## config.mk

```make
export PLATFORM = ihp-sg13g2
export DESIGN_NAME = demux32_1to2_fifo
export DESIGN_NICKNAME = d
export VERILOG_FILES = /design/src/rtl/demux32_1to2_fifo.sv
export SDC_FILE = /design/constraint.sdc
export NUM_CORES = 1
export LEC_CHECK = 0
export ABC_CLOCK_PERIOD_IN_PS = 2700
export BUFFER_PORTS_ARGS = -buffer_cell sg13g2_buf_2
export CORE_MARGIN = 22
export CORE_UTILIZATION = 61
export DETAILED_ROUTE_END_ITERATION = 16
export MAX_ROUTING_LAYER = Metal4
export PLACE_DENSITY = 0.86
export SKIP_LAST_GASP = 1
export SLEW_MARGIN = 20
export SYNTH_ARGS = -nofsm -noshare
export SYNTH_HDL_FRONTEND = slang
export SYNTH_SLANG_ARGS = --single-unit
```

## constraint.sdc

```tcl
create_clock -name clk -period 2.7 [get_ports clk]
set_input_delay 0.54 -clock clk [delete_from_list [all_inputs] [get_ports clk]]
set_output_delay 0.54 -clock clk [all_outputs]
set_load 0.02 [all_outputs]
```

## src/rtl/demux32_1to2_fifo.sv

```systemverilog
// One-to-two word router: each accepted input word is steered by in_sel into
// one of two independent per-channel FIFOs, each with its own routed-word counter.

module demux32_1to2_fifo_chan #(
  parameter int DEPTH = 2,
  parameter int CNT_W = 16
) (
  input  logic             clk,
  input  logic             rst_n,
  input  logic             push,
  input  logic [31:0]      wr_data,
  input  logic             pop_req,
  output logic [31:0]      out_data,
  output logic             out_valid,
  output logic             full,
  output logic [CNT_W-1:0] cnt
);

  localparam int PTR_W = (DEPTH > 1) ? $clog2(DEPTH) : 1;
  localparam int OCC_W = PTR_W + 1;

  logic [31:0]      mem_q [DEPTH];
  logic [31:0]      mem_d [DEPTH];
  logic [PTR_W-1:0] wr_ptr_q, wr_ptr_d;
  logic [PTR_W-1:0] rd_ptr_q, rd_ptr_d;
  logic [OCC_W-1:0] occ_q, occ_d;
  logic [CNT_W-1:0] cnt_q, cnt_d;
  logic             pop_s;

  // Next-state: pointers wrap naturally at DEPTH; pops on an empty FIFO are dropped.
  always_comb begin
    mem_d    = mem_q;
    wr_ptr_d = wr_ptr_q;
    rd_ptr_d = rd_ptr_q;
    occ_d    = occ_q;
    cnt_d    = cnt_q;
    pop_s    = pop_req & (occ_q != {OCC_W{1'b0}});
    if (push) begin
      mem_d[wr_ptr_q] = wr_data;
      wr_ptr_d        = wr_ptr_q + PTR_W'(1);
      cnt_d           = cnt_q + CNT_W'(1);
    end else begin
      wr_ptr_d = wr_ptr_q;
    end
    if (pop_s) begin
      rd_ptr_d = rd_ptr_q + PTR_W'(1);
    end else begin
      rd_ptr_d = rd_ptr_q;
    end
    case ({push, pop_s})
      2'b10:   occ_d = occ_q + OCC_W'(1);
      2'b01:   occ_d = occ_q - OCC_W'(1);
      default: occ_d = occ_q;
    endcase
  end

  // State registers; storage is cleared too so stale words can never resurface.
  always_ff @(posedge clk or negedge rst_n) begin
    if (!rst_n) begin
      for (int i = 0; i < DEPTH; i++) begin
        mem_q[i] <= 32'd0;
      end
      wr_ptr_q <= {PTR_W{1'b0}};
      rd_ptr_q <= {PTR_W{1'b0}};
      occ_q    <= {OCC_W{1'b0}};
      cnt_q    <= {CNT_W{1'b0}};
    end else begin
      mem_q    <= mem_d;
      wr_ptr_q <= wr_ptr_d;
      rd_ptr_q <= rd_ptr_d;
      occ_q    <= occ_d;
      cnt_q    <= cnt_d;
    end
  end

  assign out_valid = (occ_q != {OCC_W{1'b0}});
  assign out_data  = out_valid ? mem_q[rd_ptr_q] : 32'd0;
  assign full      = (occ_q == OCC_W'(DEPTH));
  assign cnt       = cnt_q;

endmodule

module demux32_1to2_fifo #(
  parameter int DEPTH = 2,
  parameter int CNT_W = 16
) (
  input  logic             clk,
  input  logic             rst_n,
  input  logic [31:0]      in_data,
  input  logic             in_sel,
  input  logic             in_valid,
  output logic             in_ready,
  output logic [31:0]      outA_data,
  output logic             outA_valid,
  input  logic             outA_ready,
  output logic [31:0]      outB_data,
  output logic             outB_valid,
  input  logic             outB_ready,
  output logic [CNT_W-1:0] cntA,
  output logic [CNT_W-1:0] cntB,
  output logic             fullA,
  output logic             fullB
);

  logic push_a_s;
  logic push_b_s;

  // A full channel refuses input even if it pops this cycle: no pass-through.
  assign in_ready = in_sel ? ~fullB : ~fullA;
  assign push_a_s = in_valid & in_ready & ~in_sel;
  assign push_b_s = in_valid & in_ready &  in_sel;

  demux32_1to2_fifo_chan #(.DEPTH(DEPTH), .CNT_W(CNT_W)) u_chan_a (
    .clk       (clk),
    .rst_n     (rst_n),
    .push      (push_a_s),
    .wr_data   (in_data),
    .pop_req   (outA_ready),
    .out_data  (outA_data),
    .out_valid (outA_valid),
    .full      (fullA),
    .cnt       (cntA)
  );

  demux32_1to2_fifo_chan #(.DEPTH(DEPTH), .CNT_W(CNT_W)) u_chan_b (
    .clk       (clk),
    .rst_n     (rst_n),
    .push      (push_b_s),
    .wr_data   (in_data),
    .pop_req   (outB_ready),
    .out_data  (outB_data),
    .out_valid (outB_valid),
    .full      (fullB),
    .cnt       (cntB)
  );

endmodule

```

==> summary.md <==
| Metric | Value |
|---|---|
| Max Cap Viol | `0` |
| First-pass GRT wire length | `between 40000 and 50000 um` |
| Later-pin clock latency in the skew report | `~400 ps` |
| Resized Gates After CTS | `0` |
| Synth top cells by count | `dfrbpq_1 (168), mux2_1 (126), nand2_1 (76)` |
| XOR/XNOR Fraction of Synth Area | `0.0413` |
| Period minus WS final | `2060 ps` |
| Hold_ws | `approximately 280 ps` |
| Leading area contributor after synthesis | `dfrbpq_1` |
| HPWL after DPL | `between 20000 and 25000 um` |
| Main area contributors after synthesis | `dfrbpq_1 (58%), mux2_1 (16%), a21oi_1 (4.3%), nand2b_1 (4.1%), nand2_1 (3.9%)` |
| Mean Syn Cell Area | `21.9 um2` |
| TritonCTS clock tree | `done` |
| Period utilization | `0.763` |
| Failing checks | `max-fanout violations` |
| 1st-iter DRT viols | `about 190` |
| Clock skew | `around 26 ps` |
| Row cnt | `40` |
| Via count | `roughly 5400` |
| Drt wl/cell | `31.3 um` |
| Well Taps | `0` |
| Routed Antenna Nets | `0` |
| Die width | `196 um` |
| Drc violations | `0` |
| Die H | `between 150 and 200 um` |
| Synth top area share | `0.585` |
| Synthesized area | `14100 um2` |
| Number of nets in the layout | `908` |
| Clock tree buffer depth | `3` |
| Static Leakage | `~0.53 uW` |
| RSZ-0062 raised after global routing | `no` |
| Syn-to-layout area delta | `19.9%` |
| Worst setup SP type | `flip-flop` |
| Worst EP required | `between 2000 and 2500 ps` |
| # setup viols final | `0` |
| Peak VDD IR | `between 0.008 and 0.009 V` |
| Largest family of logic cells by synthesized area | `multiplexers` |
| DR pass1 iterations | `4` |
| Mapped Nets | `about 680` |
| Yosys warning total | `1` |
| Crit path capture type | `output port` |
| Setup TNS | `0 ps` |
| CTS HTree Levels | `5` |
| Vias in the first global route | `slightly below 6000` |
| Final hold viol count | `0` |
| Synth cell types | `29` |
| Post-synthesis mux area share | `0.165` |
| I/O pin total | `139` |
| Post-synthesis instance total | `644` |
| Crit path max fanout | `8` |
| # Post-CTS Setup Buffers | `0` |
| Yosys reg bits | `around 170` |
| Reg clk slew, reported paths | `about 30 ps` |
| Slew HR | `0.895` |
| CTS Sinks | `around 170` |
| Share of cells above drive strength 1 | `0.234` |
| Largest net degree at the start of global routing | `17` |
| Worst-margin pin slew | `about 260 ps` |
| Top FF cell, synth | `dfrbpq_1` |
| Post-route setup slack | `approximately 640 ps` |
| Starting density of the core | `0.614` |
| Core area | `22900 um2` |
| Status | `finished, violations left` |
| Max frequency | `0.486 GHz` |
| GRT Overall Usage | `0.132` |
| Max-fanout violation count | `1` |
| Compound-Gate Fraction of Synth Area | `0.0458` |
| Crit Path Class | `reg2out` |
| Multi-input gate area | `approximately 5300 um2` |
| PD cells | `650 nW/um2` |
| Overflow left after global routing | `0` |
| Post-Route WL | `27400 um` |
| Register area | `~8000 um2` |
| Most common cell in the netlist | `dfrbpq_1` |
| GP Congestion | `0.694` |
| Initial antenna violation count | `0` |
| Seq/Total Area, Yosys | `0.585` |
| Via/cell ratio | `~6.2` |
| Hold WC Path Type | `reg2reg` |
| Max Slew Vio Count | `0` |
| Diodes inserted | `0` |
| Fillers | `roughly 900` |
| Simple-Gate Fraction of Synth Area | `0.121` |
| Final Util | `0.736` |
| IO buf count | `138` |
| Root buf cell | `buf_8` |
| Worst endpoint data arrival time | `between 1500 and 2000 ps` |
| Total Die Area | `38400 um2` |
| TritonCTS buffer count | `slightly below 50` |
| Hold buffers post-CTS | `0` |
| Setup WS pre-CTS | `785 ps` |
-- final cells by class --
| class | instances | share of cell area |
|---|---|---|
| flip-flops and latches | 168 | 0.488 |
| multi-input cells | 433 | 0.312 |
| repair buffers | 216 | 0.108 |
| inverters | 2 | 0.000645 |
| clock inverters | 8 | 0.00258 |
| clock buffers | 49 | 0.0892 |
-- state kept, by name, summed over array words and instances, names as in the netlist --
name and count:
u_chan_b.wr_ptr_q 1, u_chan_b.cnt 16, u_chan_b.rd_ptr_q 1, u_chan_a.mem_q 64, u_chan_b.occ_q 2, u_chan_a.wr_ptr_q 1
u_chan_a.cnt 16, u_chan_a.rd_ptr_q 1, u_chan_a.occ_q 2, u_chan_b.mem_q 64
-- worst max-delay path: stages, from the launching register on --
cell and delay [ps]:
dfrbpq_1 240, buf_1 220, buf_1 190, buf_1 180
nand2_1 80, a21oi_1 90, buf_2 130
-- report_power, final --
group          total (uW)  switching (uW)  internal [uW]
clock network        2590             824           1770
registers            5330             466           4870
logic                3050            1610           1440
-- cell families (layout without fill, tap and decap cells) --
group / after synthesis / count (layout)
AO/OA/AOI/OAI: 71 / 71
XOR/XNOR: 40 / 40
flip-flops: 168 / 168
AND/OR/NAND/NOR: 194 / 194
buffers and inverters: 43 / 275
multiplexers: 128 / 128
-- per-stage QoR --
stage	cells	area [um2]	power, uW
3_5_place_dp	819	15300	8390
6_report	876	16900	11000
4_1_cts	876	16900	11000
3_3_place_gp	819	15300	8250
5_1_grt	876	16900	11400
2_1_floorplan	644	14100	7270
-- layer usage --
metal	wire length, um	share of wire	GRT usage
Metal3	11900	0.43	0.150
Metal5	0	0	-
Metal4	618	0.023	0
Metal2	14900	0.54	0.242
-- layout by cell type (no fill, tap or decap), types with 3 or more instances in the layout --
master / instances
a21oi_1: 67
and2_1: 6
and4_1: 3
buf_1: 76
buf_16: 16
buf_2: 140
buf_8: 33
dfrbpq_1: 168
inv_1: 10
mux2_1: 126
nand2_1: 76
nand2_2: 3
nand2b_1: 64
nand3_1: 13
nand4_1: 10
nor2_2: 6
nor2b_1: 3
o21ai_1: 4
xnor2_1: 35
xor2_1: 5
-- path summary, 6_finish.rpt --
check	start	endpoint	slack, ps	cells past startpoint
setup / recovery	u_chan_a.rd_ptr_q	outA_data[20]	640	6
hold / removal	u_chan_a.cnt[15]	u_chan_a.cnt[15]	280	1
setup reg to reg	u_chan_b.occ_q[0]	u_chan_b.mem_q[54]	1170	6
hold reg to reg	u_chan_a.cnt[15]	u_chan_a.cnt[15]	280	1
max in group asynchronous	rst_n	u_chan_b.mem_q[27]	1550	4
min in group asynchronous	rst_n	u_chan_b.cnt[6]	420	1
(Power assumes the default switching activity.)
